--- src/rtl/sprite_pkg.sv ---
// sprite_pkg: shared constants and types for the sprite blitter slice.
//   - ROM geometry (address/data widths)
//   - sprite IDs and the base/rows/stripes descriptor table
//   - blitter FSM state encoding
package sprite_pkg;

  localparam int ROM_AW   = 10;
  localparam int ROM_DW   = 8;
  localparam int ROW_W    = 5;   // wide enough for the tallest sprite (28 rows)
  localparam int STRIPE_W = 2;

  localparam logic [1:0] ID_TREX     = 2'd0;
  localparam logic [1:0] ID_OBSTACLE = 2'd1;

  typedef struct packed {
    logic [ROM_AW-1:0]   base;
    logic [ROW_W-1:0]    rows;
    logic [STRIPE_W-1:0] stripes;
  } sprite_desc_t;

  localparam sprite_desc_t TREX_DESC     = '{base: 10'd0,  rows: 5'd25, stripes: 2'd3};
  localparam sprite_desc_t OBSTACLE_DESC = '{base: 10'd75, rows: 5'd28, stripes: 2'd2};

  typedef enum logic [1:0] {
    ST_IDLE,
    ST_FETCH,
    ST_EMIT,
    ST_DONE
  } state_t;

  function automatic logic sprite_valid(input logic [1:0] id);
    return (id == ID_TREX) || (id == ID_OBSTACLE);
  endfunction

  // Invalid IDs never reach the traversal, so they simply alias to t-rex here.
  function automatic sprite_desc_t sprite_lookup(input logic [1:0] id);
    return (id == ID_OBSTACLE) ? OBSTACLE_DESC : TREX_DESC;
  endfunction

endpackage

--- src/rtl/sprite_blitter_if.sv ---
// sprite_blitter_if: bundles the blitter's request handshake, texture ROM
// port and framebuffer write port.
//   slave  : the blitter (consumes requests and ROM data, drives ROM address,
//            pixel writes and status)
//   master : the surrounding system (controller, ROM, framebuffer)
interface sprite_blitter_if #(
  parameter int XW = 8
) ();
  import sprite_pkg::*;

  // request / status
  logic              start;
  logic [1:0]        sprite_id;
  logic [XW-1:0]     spr_x;
  logic [XW-1:0]     spr_y;
  logic              erase;
  logic              busy;
  logic              done;
  // texture ROM
  logic [ROM_AW-1:0] rom_addr;
  logic [ROM_DW-1:0] rom_data;
  // framebuffer write port
  logic              fb_we;
  logic [XW-1:0]     fb_x;
  logic [XW-1:0]     fb_y;
  logic              fb_pix;

  modport slave (
    input  start, sprite_id, spr_x, spr_y, erase, rom_data,
    output rom_addr, fb_we, fb_x, fb_y, fb_pix, busy, done
  );

  modport master (
    output start, sprite_id, spr_x, spr_y, erase, rom_data,
    input  rom_addr, fb_we, fb_x, fb_y, fb_pix, busy, done
  );

endinterface

--- src/rtl/sprite_addr_gen.sv ---
// sprite_addr_gen: row/stripe walker for one sprite bitmap.
//   clk, rst_n : clock, asynchronous active-low reset
//   load       : start a new traversal for sprite_id (row 0, stripe 0)
//   sprite_id  : sprite to walk, sampled on load
//   step       : advance to the next byte (stripe-major); held at the last byte
//   addr       : registered ROM address = base + stripe*rows + row
//   row, stripe: current position within the sprite
//   last_byte  : current byte is the final one of the sprite
module sprite_addr_gen
  import sprite_pkg::*;
(
  input  logic                clk,
  input  logic                rst_n,
  input  logic                load,
  input  logic [1:0]          sprite_id,
  input  logic                step,
  output logic [ROM_AW-1:0]   addr,
  output logic [ROW_W-1:0]    row,
  output logic [STRIPE_W-1:0] stripe,
  output logic                last_byte
);

  logic [1:0]          id_reg;
  logic [ROW_W-1:0]    row_reg, row_next;
  logic [STRIPE_W-1:0] stripe_reg, stripe_next;
  logic [ROM_AW-1:0]   addr_reg, addr_next;
  sprite_desc_t        desc;
  sprite_desc_t        load_desc;
  logic                last_row;

  assign desc      = sprite_lookup(id_reg);
  assign load_desc = sprite_lookup(sprite_id);
  assign last_row  = (row_reg == desc.rows - ROW_W'(1));
  assign last_byte = last_row && (stripe_reg == desc.stripes - STRIPE_W'(1));

  always_comb begin
    row_next    = row_reg;
    stripe_next = stripe_reg;
    addr_next   = addr_reg;
    if (load) begin
      row_next    = '0;
      stripe_next = '0;
      addr_next   = load_desc.base;
    end else if (step && !last_byte) begin
      // Holding at the last byte keeps rom_addr on the final address after DONE.
      if (last_row) begin
        row_next    = '0;
        stripe_next = stripe_reg + STRIPE_W'(1);
      end else begin
        row_next = row_reg + ROW_W'(1);
      end
      addr_next = desc.base + ROM_AW'(stripe_next) * ROM_AW'(desc.rows) + ROM_AW'(row_next);
    end
  end

  always_ff @(posedge clk or negedge rst_n) begin
    if (!rst_n) begin
      id_reg     <= '0;
      row_reg    <= '0;
      stripe_reg <= '0;
      addr_reg   <= '0;
    end else begin
      if (load) begin
        id_reg <= sprite_id;
      end
      row_reg    <= row_next;
      stripe_reg <= stripe_next;
      addr_reg   <= addr_next;
    end
  end

  assign addr   = addr_reg;
  assign row    = row_reg;
  assign stripe = stripe_reg;

endmodule

--- src/rtl/sprite_blitter.sv ---
// sprite_blitter: walks one sprite bitmap in the texture ROM and serialises
// each byte (bit 7 = leftmost) into single-pixel framebuffer writes.
//   clk, rst_n : clock, asynchronous active-low reset
//   bus        : sprite_blitter_if.slave
//                start/sprite_id/spr_x/spr_y/erase in, busy/done out,
//                rom_addr out / rom_data in (combinational ROM),
//                fb_we/fb_x/fb_y/fb_pix out (registered)
// Clear bits are transparent; pixels at or beyond SCR_W/SCR_H are clipped.
module sprite_blitter
  import sprite_pkg::*;
#(
  parameter int SCR_W = 128,
  parameter int SCR_H = 64,
  parameter int XW    = 8
) (
  input  logic             clk,
  input  logic             rst_n,
  sprite_blitter_if.slave  bus
);

  // Pixel coordinates carry two extra bits so off-screen positions never wrap
  // back onto the screen.
  localparam int            PW    = XW + 2;
  localparam logic [PW-1:0] X_LIM = PW'(SCR_W);
  localparam logic [PW-1:0] Y_LIM = PW'(SCR_H);

  state_t              state_reg, state_next;
  logic [XW-1:0]       x_reg, y_reg;
  logic                erase_reg;
  logic [ROM_DW-1:0]   shift_reg;
  logic [2:0]          bit_idx_reg;
  logic                accept, addr_load, addr_step, last_byte;
  logic [ROW_W-1:0]    row;
  logic [STRIPE_W-1:0] stripe;
  logic [ROM_AW-1:0]   addr;
  logic [PW-1:0]       px, py;
  logic                hit;
  logic                fb_we_reg, fb_pix_reg;
  logic [XW-1:0]       fb_x_reg, fb_y_reg;

  sprite_addr_gen u_addr_gen (
    .clk       (clk),
    .rst_n     (rst_n),
    .load      (addr_load),
    .sprite_id (bus.sprite_id),
    .step      (addr_step),
    .addr      (addr),
    .row       (row),
    .stripe    (stripe),
    .last_byte (last_byte)
  );

  assign accept = (state_reg == ST_IDLE) && bus.start;

  always_comb begin
    state_next = state_reg;
    addr_load  = 1'b0;
    addr_step  = 1'b0;
    case (state_reg)
      ST_IDLE: begin
        if (bus.start) begin
          if (sprite_valid(bus.sprite_id)) begin
            state_next = ST_FETCH;
            addr_load  = 1'b1;
          end else begin
            state_next = ST_DONE;
          end
        end
      end
      ST_FETCH: state_next = ST_EMIT;
      ST_EMIT: begin
        if (bit_idx_reg == 3'd7) begin
          addr_step  = 1'b1;
          state_next = last_byte ? ST_DONE : ST_FETCH;
        end
      end
      ST_DONE: state_next = ST_IDLE;
      default: state_next = ST_IDLE;
    endcase
  end

  // Current byte's MSB is the pixel under consideration this EMIT cycle.
  assign px  = PW'(x_reg) + PW'({stripe, 3'b000}) + PW'(bit_idx_reg);
  assign py  = PW'(y_reg) + PW'(row);
  assign hit = (state_reg == ST_EMIT) && shift_reg[ROM_DW-1] && (px < X_LIM) && (py < Y_LIM);

  always_ff @(posedge clk or negedge rst_n) begin
    if (!rst_n) begin
      state_reg   <= ST_IDLE;
      x_reg       <= '0;
      y_reg       <= '0;
      erase_reg   <= 1'b0;
      shift_reg   <= '0;
      bit_idx_reg <= '0;
      fb_we_reg   <= 1'b0;
      fb_x_reg    <= '0;
      fb_y_reg    <= '0;
      fb_pix_reg  <= 1'b0;
    end else begin
      state_reg <= state_next;
      if (accept) begin
        x_reg     <= bus.spr_x;
        y_reg     <= bus.spr_y;
        erase_reg <= bus.erase;
      end
      if (state_reg == ST_FETCH) begin
        shift_reg   <= bus.rom_data;
        bit_idx_reg <= '0;
      end else if (state_reg == ST_EMIT) begin
        shift_reg   <= {shift_reg[ROM_DW-2:0], 1'b0};
        bit_idx_reg <= bit_idx_reg + 3'd1;
      end
      fb_we_reg <= hit;
      if (hit) begin
        fb_x_reg   <= px[XW-1:0];
        fb_y_reg   <= py[XW-1:0];
        fb_pix_reg <= ~erase_reg;
      end
    end
  end

  assign bus.rom_addr = addr;
  assign bus.fb_we    = fb_we_reg;
  assign bus.fb_x     = fb_x_reg;
  assign bus.fb_y     = fb_y_reg;
  assign bus.fb_pix   = fb_pix_reg;
  assign bus.busy     = (state_reg != ST_IDLE);
  assign bus.done     = (state_reg == ST_DONE);

endmodule

--- src/flat_wrapper.sv ---
// flat-port wrapper written by rule: the top's interface ports become plain ports
module sprite_blitter_flat import sprite_pkg::*;
#(
  parameter int SCR_W = 128,
  parameter int SCR_H = 64,
  parameter int XW    = 8
)
  (clk, rst_n, bus_start, bus_sprite_id, bus_spr_x, bus_spr_y, bus_erase, bus_rom_data, bus_rom_addr, bus_fb_we, bus_fb_x, bus_fb_y, bus_fb_pix, bus_busy, bus_done);
  sprite_blitter_if #(.XW(XW)) bus_i ();
  input  logic clk;
  input  logic rst_n;
  input wire logic [$bits(bus_i.start)-1:0] bus_start;
  input wire logic [$bits(bus_i.sprite_id)-1:0] bus_sprite_id;
  input wire logic [$bits(bus_i.spr_x)-1:0] bus_spr_x;
  input wire logic [$bits(bus_i.spr_y)-1:0] bus_spr_y;
  input wire logic [$bits(bus_i.erase)-1:0] bus_erase;
  input wire logic [$bits(bus_i.rom_data)-1:0] bus_rom_data;
  output wire logic [$bits(bus_i.rom_addr)-1:0] bus_rom_addr;
  output wire logic [$bits(bus_i.fb_we)-1:0] bus_fb_we;
  output wire logic [$bits(bus_i.fb_x)-1:0] bus_fb_x;
  output wire logic [$bits(bus_i.fb_y)-1:0] bus_fb_y;
  output wire logic [$bits(bus_i.fb_pix)-1:0] bus_fb_pix;
  output wire logic [$bits(bus_i.busy)-1:0] bus_busy;
  output wire logic [$bits(bus_i.done)-1:0] bus_done;
  assign bus_i.start = bus_start;
  assign bus_i.sprite_id = bus_sprite_id;
  assign bus_i.spr_x = bus_spr_x;
  assign bus_i.spr_y = bus_spr_y;
  assign bus_i.erase = bus_erase;
  assign bus_i.rom_data = bus_rom_data;
  assign bus_rom_addr = bus_i.rom_addr;
  assign bus_fb_we = bus_i.fb_we;
  assign bus_fb_x = bus_i.fb_x;
  assign bus_fb_y = bus_i.fb_y;
  assign bus_fb_pix = bus_i.fb_pix;
  assign bus_busy = bus_i.busy;
  assign bus_done = bus_i.done;
  sprite_blitter #(.SCR_W(SCR_W), .SCR_H(SCR_H), .XW(XW)) u_core (.clk(clk), .rst_n(rst_n), .bus(bus_i));
endmodule
--- config.mk ---
export PLATFORM = ihp-sg13g2
export DESIGN_NAME = sprite_blitter_flat
export DESIGN_NICKNAME = d
export VERILOG_FILES = /design/src/rtl/sprite_pkg.sv /design/src/rtl/sprite_blitter_if.sv /design/src/rtl/sprite_addr_gen.sv /design/src/rtl/sprite_blitter.sv /design/src/flat_wrapper.sv
export SDC_FILE = /design/constraint.sdc
export NUM_CORES = 1
export LEC_CHECK = 0
export BUFFER_PORTS_ARGS = -buffer_cell sg13g2_buf_2
export CAP_MARGIN = 10
export CORE_ASPECT_RATIO = 1.2
export CORE_MARGIN = 24
export CORE_UTILIZATION = 63
export DETAILED_ROUTE_END_ITERATION = 16
export MAX_ROUTING_LAYER = Metal4
export PLACE_DENSITY = 0.88
export SLEW_MARGIN = 15
export SYNTH_ARGS = -nofsm -noshare
export SYNTH_HDL_FRONTEND = slang
export SYNTH_HIERARCHICAL = 1
export SYNTH_SLANG_ARGS = --single-unit
--- constraint.sdc ---
create_clock -name clk -period 3.4 [get_ports clk]
set_input_delay 0.17 -clock clk [delete_from_list [all_inputs] [get_ports clk]]
set_output_delay 0.17 -clock clk [all_outputs]
set_load 0.1 [all_outputs]
### After elaboration in Yosys (flattened, before gate mapping)

Cells that the tools add are included.

* register bits after elaboration: 67
* output and inout port bits: 30
* word-level logic and storage cells: 80

* $add $sub $neg: 10
* multipliers: 1
* $lt $le $gt $ge: 2
* equality and inequality tests: 10
* mux-type cells: 28
* bitwise gates (word level): 1
* reduce and logical (&&, ||, !) cells: 14

Operators with widths (number)
* $mux W14: 2
* $add A8 B5 Y9: 3
* $mux W5: 5
* $mux W10: 2
* $mux W2: 9
* $mux W8: 2
* $add A10 B3 Y10: 1
* $lt A10 B7 Y1 const B: 1
* $lt A10 B8 Y1 const B: 1
* $add A7 B7 Y8: 1
* $pmux W2 S4: 1
* $mul A2 B5 Y7: 1
* $eq A2 B1 Y1 const B: 3
* $logic_and A1 B1 Y1: 6
* $mux W3: 2
* $reduce_bool A2 Y1: 3
* $add A5 B1 Y5 const B: 1
* $eq A5 B5 Y1: 1
* $mux W1: 5
* $sub A5 B1 Y5 const B: 1
* $eq A2 B2 Y1 const B: 2
* $logic_not A2 Y1: 2
* $add A3 B1 Y3 const B: 1
* $eq A3 B3 Y1 const B: 1
* other kinds (9): 9

### Longest topological paths before layout

Gate-level depths: netlist of the first run.

* depth after elaboration: 14
* gate-level depth with buffers: 12
* depth with buffers taken out: 8

### Cells and area by module

The synthesis of the first run kept the hierarchy.

Modules (own cells, without submodules)
* sprite_blitter: instances 1, cells an instance 234, area an instance 4483.1 sq um, seq. area each 2351.5 sq um
* sprite_addr_gen: instances 1, cells an instance 203, area an instance 2690.6 sq um, seq. area each 832.8 sq um

### Worst setup path before layout of the first run

No wires, ideal clock.

* path kind: reg2reg
* start: reg u_core.u_addr_gen.row_reg[3] (netlist: u_core/u_addr_gen/row[3])
* end: reg u_core.u_addr_gen.addr_reg[5] (netlist: u_core/u_addr_gen/addr[5])
* setup time: 139 ps
* arrival: 1314 ps
* data required time: 3261 ps
* setup slack: 1947 ps
* stages on the path, launching flop included: 11
* buffers on the path: 2
* clock period less this slack: 1453 ps
* cell sequence: dfrbpq_1 > buf_8 > nand3b_1 > buf_4 > a21o_1 > a221oi_1 > o21ai_1 > a21o_2 > a21oi_2 > o21ai_1 > a221oi_1

* cells in the longest elaborated chain, start to end: 9

RTL lines
* from (decl): RTL line sprite_addr_gen.sv:24 `logic [ROW_W-1:0] row_reg, row_next;`
* from (signal assigned): RTL line sprite_addr_gen.sv:66 `row_reg <= row_next;`
* $eq A5 B5 Y1: RTL line sprite_addr_gen.sv:33 `assign last_row = (row_reg == desc.rows - ROW_W'(1));`
* $mux W2: RTL line sprite_addr_gen.sv:46 `if (last_row) begin`
* $mux W2: RTL line sprite_addr_gen.sv:44 `end else if (step && !last_byte) begin`
* $mux W2: RTL line sprite_addr_gen.sv:40 `if (load) begin`
* $mul A2 B5 Y7: RTL line sprite_addr_gen.sv:52 `addr_next = desc.base + ROM_AW'(stripe_next) * ROM_AW'(desc.rows) + ROM_AW'(row_next);`
* $add A7 B7 Y8: RTL line sprite_addr_gen.sv:52
* $add A8 B5 Y9: RTL line sprite_addr_gen.sv:52
* $mux W10: RTL line sprite_addr_gen.sv:44
* $mux W10: RTL line sprite_addr_gen.sv:40
* to (signal assigned): RTL line sprite_addr_gen.sv:68 `addr_reg <= addr_next;`
* to (decl): RTL line sprite_addr_gen.sv:26 `logic [ROM_AW-1:0] addr_reg, addr_next;`

Parallel ways exist; a longest one is shown, timed or not. The select of a mux whose other input is x is not followed.
A chain may end at the register's enable or synchronous reset.

### Worst setup path after layout of the first run

* start: reg u_core.u_addr_gen.row_reg[4] (netlist: u_core/u_addr_gen/row[4])
* end: reg u_core.u_addr_gen.addr_reg[0] (netlist: u_core/u_addr_gen/addr[0])

* cells in the longest elaborated chain, start to end: 9

RTL lines (RTL line)
* $eq A5 B5 Y1 (*): sprite_addr_gen.sv:33
* $mux W2: sprite_addr_gen.sv:46
* $mux W2: sprite_addr_gen.sv:44
* $mux W2: sprite_addr_gen.sv:40
* $mul A2 B5 Y7: sprite_addr_gen.sv:52
* $add A7 B7 Y8: sprite_addr_gen.sv:52
* $add A8 B5 Y9: sprite_addr_gen.sv:52
* $mux W10: sprite_addr_gen.sv:44
* $mux W10: sprite_addr_gen.sv:40

Every way passes the cells marked *; elsewhere a longest branch is shown, timed or not. The select of a mux whose other input is x is not followed.

==> flow_summary.yaml, run 1 <==
pwr:
  p_leak_uw: 0.237
  power.density_nw_per_um2: 485
  peakVddDrop_mv: 3.47
synthesis:
  netlist_instances: 437
  avgSynthCellArea_sq_um: 16.4
  synth_top_flop_cell: "dfrbpq_1"
  mappedNetlistArea_sq_um: 7170
  synth_top_area_frac: 0.444
  yosys.cell_types.count: 35
  synth_area_leader_cell: "dfrbpq_1"
  yosysMostFrequentCell: "dfrbpq_1"
  synthTopCellsByArea: "dfrbpq_1 44%, mux2_1 7.1%, o21ai_1 6.3%"
  yosysWarnings: 5
  ys_ff_latch: 65
  ys_seq_area_frac: 0.444
  ys_top_cells_by_count: "65 x dfrbpq_1, 50 x o21ai_1, 41 x nor2_1, 28 x mux2_1, 27 x nand2_1"
run_status:
  violations: "fanout limit"
  status: "complete, but fails checks"
timing:
  final_max_slew_viol_count: 0
  max_freq_mhz: 514
  setup_viol: 0
  whs_ps: 22.6
  slew_headroom: 0.862
  worst_pin_slew_ps: 345
  hold_violations: 0
  final.setup.tns_ps: 0
  clock_skew_ps: 6.31
  finalCriticalPeriod_ps: 1950
  drv_fanout: 1
  fin_crit_sh: 0.572
  rsz0062_at_grt: "no"
worst_setup_path:
  cp.required_ps: 3600
  crit_path_frequent_cell: "buf_1"
  arrival_ps: 2150
  cpPeakStageDelay_ps: 330
  critPathKind: "reg -> reg"
  crit_path_end_kind: "flip-flop"
  path_cells: "nand3b_1, inv_1, and2_1, nand2b_1, nand2_1, buf_1, buf_1, nor2_1, a21oi_1, o21ai_1"
  start_kind: "flip-flop"
  crit_path_top_delay_cell: "nand3b_1"
  crit_fanout: 8
global_route:
  grt_overflow_total: 0
  antenna_found_initial: 0
  grt_usage: 0.109
  grt_max_degree: 17
  grt_pass1_wl_microns: 21200
  first_global_vias: 3334
routing:
  wl_per_cell_microns: 25.2
  wl_metal3_microns: 5620
  dr.pass1.iters: 4
  drt_iter0_markers: 249
  ant_nets: 0
  vias_per_cell: 6.34
  num_vias: 3429
  metal4WireLength_microns: 785
  drc_errors: 0
  wl_microns: 13600
  drt-metal2-wl_microns: 7220
finish:
  area_growth_pct: 13.4
  fillers: 470
  drive_gt1_frac: 0.163
  utilization: 0.740
  multi_input_area_sq_um: 3470
  fin_nets: 558
  area.sequential_sq_um: 3180
  diodes: 0
die:
  die_width_microns: 145
  die_h_microns: 165
  num_tap_cells: 0
  pin_count: 60
  start_util: 0.652
  die_area_sq_um: 24000
  core_area_sq_um: 11000
  rows: 30
worst_hold_path:
  hold_path.class: "in -> reg"
cts:
  clkTransAtPathRegs_ps: 30
  cts_tree: "done"
  clkLatencyLatePin_ps: 340
  clock_sinks: 65
  postCtsSetupBuffers: 0
  cts_buffer_depth: 2
  cts_made_buffers: 17
  clockRootBuffer: "buf_4"
  htreeDepth: 4
job:
  max_cap_viol_count: 0
placement:
  portBuffers: 57
  routabilityCongestion: 0.638
  dp_hpwl_microns: 10300
[per-layer routing]
layer,GRT usage,up-vias,part of all wire
Metal1,-,1749,-
Metal2,0.206,1551,0.53
Metal3,0.115,129,0.41
Metal4,0.00295,0,0.058
Metal5,-,-,0
[kinds of logic (layout without fill, tap and decap cells)]
| family | count (synthesis) | after routing | synth area share |
|---|---|---|---|
| AO/OA/AOI/OAI | 105 | 105 | 0.149 |
| XOR/XNOR | 29 | 29 | 0.0587 |
| buffers and inverters | 50 | 153 | 0.0716 |
| flip-flops | 65 | 65 | 0.444 |
| multiplexers | 35 | 35 | 0.0903 |
| other | 1 | 2 | 0.00101 |
| AND/OR/NAND/NOR | 152 | 152 | 0.185 |
[critical path, delay by kind of cell, from the launching register on]
kind	cells	cell delay, ps
AOI/OAI and AO/OA	2	160
buffers and inverters	3	510
DFF	1	260
and+or+nand+nor	5	900
[per-stage QoR]
step                std cells  power [uW]  cell area (sq um)  worst slack (ps)
global route              541        4170               8140              1200
CTS                       536        3940               8060              1490
floorplan                 438        3040               7180              1950
detailed placement        504        3330               7580              1530
global placement          504        3270               7580              1710
finish                    541        3950               8140              1450
[path summary, 6_finish.rpt]
path | startpoint | to | slack [ps] | cells past startpoint
setup / recovery | u_core/u_addr_gen/row[4]$_DFFE_PN0P_ | u_core/u_addr_gen/addr[0]$_DFFE_PN0P_ | 1450 | 10
min in group asynchronous | rst_n | u_core/shift_reg[3]$_DFFE_PN0P_ | 70 | 1
hold reg to reg | u_core/bus.fb_y[7]$_DFFE_PN0P_ | u_core/bus.fb_y[7]$_DFFE_PN0P_ | 270 | 1
hold / removal | bus_start | u_core/state_reg[1]$_DFFE_PN0P_ | 20 | 3
max in group asynchronous | rst_n | u_core/y_reg[2]$_DFFE_PN0P_ | 2580 | 4
setup reg to reg | u_core/u_addr_gen/row[4]$_DFFE_PN0P_ | u_core/u_addr_gen/addr[0]$_DFFE_PN0P_ | 1450 | 10
[report_power, final]
part	internal, uW	switching [uW]
Clock	368	230
Sequential	1500	197
Combinational	599	1060
[cell usage in the layout (no fill, tap or decap), types with 3 or more instances in the layout]
cell	count
a21o_1	7
a21oi_1	22
a221oi_1	10
a22oi_1	13
and2_1	11
and3_1	4
buf_1	39
buf_2	57
buf_8	16
dfrbpq_1	65
dlygate4sd3_1	5
inv_1	34
mux2_1	28
mux2_2	7
nand2_1	27
nand2b_1	15
nand3_1	13
nand3b_1	4
nand4_1	5
nor2_1	41
nor2b_1	5
nor3_1	6
o21ai_1	50
or2_1	13
or4_1	3
xnor2_1	20
xor2_1	9
[cell type report]
cell class | instances | share of cell area
Inverter | 20 | 0.0140
Clock inverter | 15 | 0.0100
Sequential cell | 65 | 0.391
Timing Repair Buffer | 101 | 0.108
Clock buffer | 17 | 0.0482
Multi-Input combinational cell | 321 | 0.426
Tie cell | 2 | 0.00178
[timing repair]
item,in CTS,in global routing
hold buffers,0,5
hold endpoints to repair,0,5
setup endpoints to repair,0,0
resized for setup,0,0
Power figures use the tool's default switching activity.
==> inputs of run 2 (changes only) <==
- CORE_UTILIZATION: 63 -> 58
- PLACE_DENSITY: 0.88 -> 0.82
- clock period: 3.4 -> 1.8 ns (I/O delays scaled with it)
==> flow_summary.yaml, run 2 (synthesis results as in run 1) <==
timing:
  max_freq_mhz: 603
  setup_viol: 0
  final_max_slew_viol_count: 0
  drv_fanout: 1
  final.setup.tns_ps: 0
  finalCriticalPeriod_ps: 1660
  rsz0062_at_grt: "no"
  hold_violations: 0
  worst_pin_slew_ps: 342
  clock_skew_ps: 8.16
  whs_ps: 26.9
  slew_headroom: 0.864
  fin_crit_sh: 0.921
worst_setup_path:
  r2r-end: "u_core/u_addr_gen/addr[5]$_DFFE_PN0P_"
  reg2reg_depth: 9
  crit_path_end_kind: "flip-flop"
  crit_path_top_delay_cell: "a21o_2"
  ff2ff_setup_slack_ps: 140
  r2r-start: "u_core/u_addr_gen/id_reg[0]$_DFFE_PN0P_"
  cp.required_ps: 1980
  cpPeakStageDelay_ps: 200
  critPathKind: "reg -> reg"
  start_kind: "flip-flop"
  crit_fanout: 7
  path_cells: "nor2b_1, buf_1, buf_1, and2_1, o21ai_1, o21ai_1, a21o_2, mux2_1, a221oi_1"
  arrival_ps: 1830
routing:
  wl_microns: 14300
  vias_per_cell: 6.19
  drt_iter0_markers: 294
  drc_errors: 0
  wl_metal3_microns: 5870
  dr.pass1.iters: 4
  ant_nets: 0
  drt-metal2-wl_microns: 7850
  top_layer_used: "Metal4"
  metal4WireLength_microns: 570
  wl_per_cell_microns: 24.8
  num_vias: 3557
worst_hold_path:
  holdPathStages: 4
  holdPathEnd: "u_core/shift_reg[4]$_DFFE_PN0P_"
  hold_path.class: "in -> reg"
  min-delay-start: "bus_rom_data[4]"
pwr:
  p_leak_uw: 0.270
  peakVddDrop_mv: 9.25
  power.density_nw_per_um2: 877
global_route:
  antenna_found_initial: 0
  grt_pass1_wl_microns: 22800
  grt_usage: 0.109
  first_global_vias: 3457
  grt_max_degree: 17
  grt_overflow_total: 0
placement:
  portBuffers: 57
  routabilityCongestion: 0.635
  dp_cells: 518
  dp_hpwl_microns: 10500
die:
  start_util: 0.604
  rows: 31
  die_area_sq_um: 25400
  die_h_microns: 170
  core_area_sq_um: 11900
  num_tap_cells: 0
  die_width_microns: 150
  pin_count: 60
finish:
  area_growth_pct: 19.3
  final_cells: 575
  drive_gt1_frac: 0.158
  diodes: 0
  fillers: 525
  final_cell_mix: "65 x dfrbpq_1, 59 x buf_2, 52 x buf_1, 50 x o21ai_1, 41 x nor2_1"
  final_common_cell: "dfrbpq_1"
  fin_nets: 592
cts:
  cts_tree: "done"
  cts-resized-gates: 0
  htreeDepth: 4
  cts_made_buffers: 17
  clock_sinks: 65
  clockRootBuffer: "buf_4"
  clkTransAtPathRegs_ps: 30
  cts_buffer_depth: 2
  clkLatencyLatePin_ps: 330
run_status:
  status: "complete, but fails checks"
  violations: "fanout limit"
job:
  max_cap_viol_count: 0
==> run 2: cell type report <==
cell class / instances / area [sq um] / area share
Clock buffer: 17 / 392 / 0.0458
Clock inverter: 15 / 81.6 / 0.00954
Timing Repair Buffer: 135 / 1300 / 0.152
Inverter: 20 / 114 / 0.0134
Sequential cell: 65 / 3180 / 0.372
Tie cell: 2 / 14.5 / 0.00170
Multi-Input combinational cell: 321 / 3470 / 0.405
==> run 2: metal layers <==
layer   vias to the layer above  track usage
Metal2                     1625        0.212
Metal1                     1826            -
Metal3                      106        0.112
Metal4                        0      0.00162
Metal5                        -            -
==> run 2: worst max path at each step <==
stage / cells after the start / start / end / slack, ps
finish: 9 / u_core/u_addr_gen/id_reg[0]$_DFFE_PN0P_ / u_core/u_addr_gen/addr[5]$_DFFE_PN0P_ / 140
global route: 9 / u_core/u_addr_gen/id_reg[0]$_DFFE_PN0P_ / u_core/u_addr_gen/addr[5]$_DFFE_PN0P_ / 6
CTS: 8 / u_core/u_addr_gen/row[4]$_DFFE_PN0P_ / u_core/u_addr_gen/addr[5]$_DFFE_PN0P_ / 110
detailed placement: 8 / u_core/u_addr_gen/row[4]$_DFFE_PN0P_ / u_core/u_addr_gen/addr[5]$_DFFE_PN0P_ / 150
global placement: 8 / u_core/u_addr_gen/row[4]$_DFFE_PN0P_ / u_core/u_addr_gen/addr[5]$_DFFE_PN0P_ / 240
floorplan: 10 / u_core/u_addr_gen/row[3]$_DFFE_PN0P_ / u_core/u_addr_gen/addr[5]$_DFFE_PN0P_ / 350
==> run 2: report_power, final <==
part / internal [uW] / switching [uW]
Sequential: 2830 / 361
Combinational: 1180 / 2020
Clock: 694 / 429
Total: 4700 / 2810
==> run 2: timing repair <==
item | in CTS | in global routing
hold buffers | 23 | 0
hold endpoints to repair | 27 | 0
setup buffers | 0 | 2
endpoints found under the setup margin | 0 | 1
==> run 2: per-stage QoR <==
| stage | total power [uW] | utilization | setup slack (ps) | area [sq um] |
|---|---|---|---|---|
| floorplan | 5740 | - | 347 | 7180 |
| global placement | 6200 | 0.648 | 237 | 7690 |
| detailed placement | 6320 | 0.648 | 147 | 7690 |
| CTS | 7490 | 0.719 | 106 | 8540 |
| global route | 7910 | 0.721 | 5.63 | 8560 |
| finish | 7510 | 0.721 | 142 | 8560 |
==> run 2: critical path: cells and delay by family (launching register included) <==
kind,cells,cell delay [ps]
AO/OA/AOI/OAI,4,530
buffers and inverters,2,320
flip-flops,1,190
multiplexers,1,170
AND/OR/NAND/NOR,2,300
==> inputs of run 3 (changes only) <==
- CORE_ASPECT_RATIO: 1.2 -> 0.7
- PLACE_DENSITY: 0.82 -> 0.9
==> flow_summary.yaml, run 3 (synthesis results as in run 1) <==
finish:
  final_cell_mix: "65 x dfrbpq_1, 60 x buf_2, 52 x buf_1, 50 x o21ai_1, 41 x nor2_1"
  fin_nets: 593
  drive_gt1_frac: 0.160
  final_common_cell: "dfrbpq_1"
  fillers: 491
  diodes: 0
  final_cells: 576
  utilization: 0.744
  area_growth_pct: 19.4
global_route:
  grt_overflow_total: 0
  first_global_vias: 3613
  grt_max_degree: 17
  grt_pass1_wl_microns: 23200
  grt_usage: 0.108
  antenna_found_initial: 0
pwr:
  power.density_nw_per_um2: 881
  p_leak_uw: 0.251
  peakVddDrop_mv: 8.01
  power.total_uw: 7550
cts:
  clockRootBuffer: "buf_4"
  cts_made_buffers: 17
  htreeDepth: 4
  clkTransAtPathRegs_ps: 30
  clkLatencyLatePin_ps: 330
  clock_sinks: 65
  cts-resized-gates: 0
  cts_tree: "done"
  cts_buffer_depth: 2
run_status:
  status: "complete, but fails checks"
  violations: "fanout limit"
worst_hold_path:
  holdPathEnd: "u_core/shift_reg[5]$_DFFE_PN0P_"
  holdPathStages: 4
  min-delay-start: "bus_rom_data[5]"
  hold_path.class: "in -> reg"
routing:
  num_vias: 3635
  wl_microns: 14700
  drc_errors: 0
  dr.pass1.iters: 4
  wl_per_cell_microns: 25.5
  drt_iter0_markers: 297
  vias_per_cell: 6.31
  ant_nets: 0
timing:
  slew_headroom: 0.859
  clock_skew_ps: 4.42
  hold_violations: 0
  fin_crit_sh: 0.911
  max_freq_mhz: 610
  finalCriticalPeriod_ps: 1640
  worst_pin_slew_ps: 354
  final.setup.tns_ps: 0
  final_max_slew_viol_count: 0
  setup_viol: 0
  rsz0062_at_grt: "no"
  drv_fanout: 1
die:
  die_width_microns: 181
  core_area_sq_um: 11500
  pin_count: 60
  die_area_sq_um: 25500
  die_h_microns: 141
  num_tap_cells: 0
  rows: 23
  start_util: 0.623
placement:
  routabilityCongestion: 0.667
  dp_hpwl_microns: 10900
  dp_cells: 520
  portBuffers: 57
worst_setup_path:
  start_kind: "flip-flop"
  reg2reg_depth: 9
  arrival_ps: 1820
  ff2ff_setup_slack_ps: 160
  critPathKind: "reg -> reg"
  r2r-end: "u_core/u_addr_gen/addr[6]$_DFFE_PN0P_"
  r2r-start: "u_core/u_addr_gen/id_reg[0]$_DFFE_PN0P_"
  crit_path_end_kind: "flip-flop"
  crit_fanout: 6
  cp.required_ps: 1980
job:
  max_cap_viol_count: 0
==> run 3: cell types whose count changed in the layout (fill, tap and decap cells not counted) <==
cell,change
buf_2,+1
==> run 3: metrics by stage <==
stage                     hold slack [ps]  cell area (sq um)  setup WS, ps
after global placement                263               7700           238
after global routing                 21.1               8570          34.9
after detailed placement              266               7700           151
after floorplan                       187               7180           347
final                                42.1               8570           160
after CTS                            19.8               8550           130
==> run 3: area by class of cell <==
class,instances,area [sq um],share of cell area
clock buffer,17,392,0.0457
tie,2,14.5,0.00169
inverter,20,114,0.0133
clock inverter,15,81.6,0.00953
timing repair buffer,136,1310,0.153
multi-input combinational,321,3470,0.405
sequential,65,3180,0.372
==> run 3: what timing repair did <==
action                                  4_1_cts  5_1_grt
hold buffers                                 23        0
hold endpoints to repair                     23        0
setup buffers                                 0        1
endpoints found under the setup margin        0        1
==> run 3: layer usage <==
| metal | vias to the layer above | wire (microns) | GRT usage |
|---|---|---|---|
| Metal5 | - | 0 | - |
| Metal4 | 0 | 550 | 0.00178 |
| Metal3 | 130 | 7080 | 0.132 |
| Metal2 | 1680 | 7050 | 0.182 |
| Metal1 | 1825 | - | - |
==> run 3: report_power, final <==
part,total (uW),switching (uW),internal [uW]
registers,3190,364,2830
clock network,1140,442,694
logic,3220,2040,1180
==> run 3: worst max-delay path, stage by stage (launching register included) <==
cell and delay [ps]:
dfrbpq_1 200, nor2b_1 230, buf_1 160, buf_2 130
a221oi_1 50, o21ai_1 200, a21o_2 210, nor2_1 50
or2_1 120, a221oi_1 150
==> run 3: how the worst max path moves through the flow <==
stage                     slack, ps                               endpoint                                    start  cells after the start
after CTS                       130  u_core/u_addr_gen/addr[5]$_DFFE_PN0P_     u_core/u_addr_gen/row[3]$_DFFE_PN0P_                      8
after global placement          240  u_core/u_addr_gen/addr[5]$_DFFE_PN0P_     u_core/u_addr_gen/row[3]$_DFFE_PN0P_                      8
after global routing             30  u_core/u_addr_gen/addr[5]$_DFFE_PN0P_     u_core/u_addr_gen/row[2]$_DFFE_PN0P_                      9
after detailed placement        150  u_core/u_addr_gen/addr[5]$_DFFE_PN0P_     u_core/u_addr_gen/row[3]$_DFFE_PN0P_                      8
final                           160  u_core/u_addr_gen/addr[6]$_DFFE_PN0P_  u_core/u_addr_gen/id_reg[0]$_DFFE_PN0P_                      9
after floorplan                 350  u_core/u_addr_gen/addr[5]$_DFFE_PN0P_     u_core/u_addr_gen/row[3]$_DFFE_PN0P_                     10
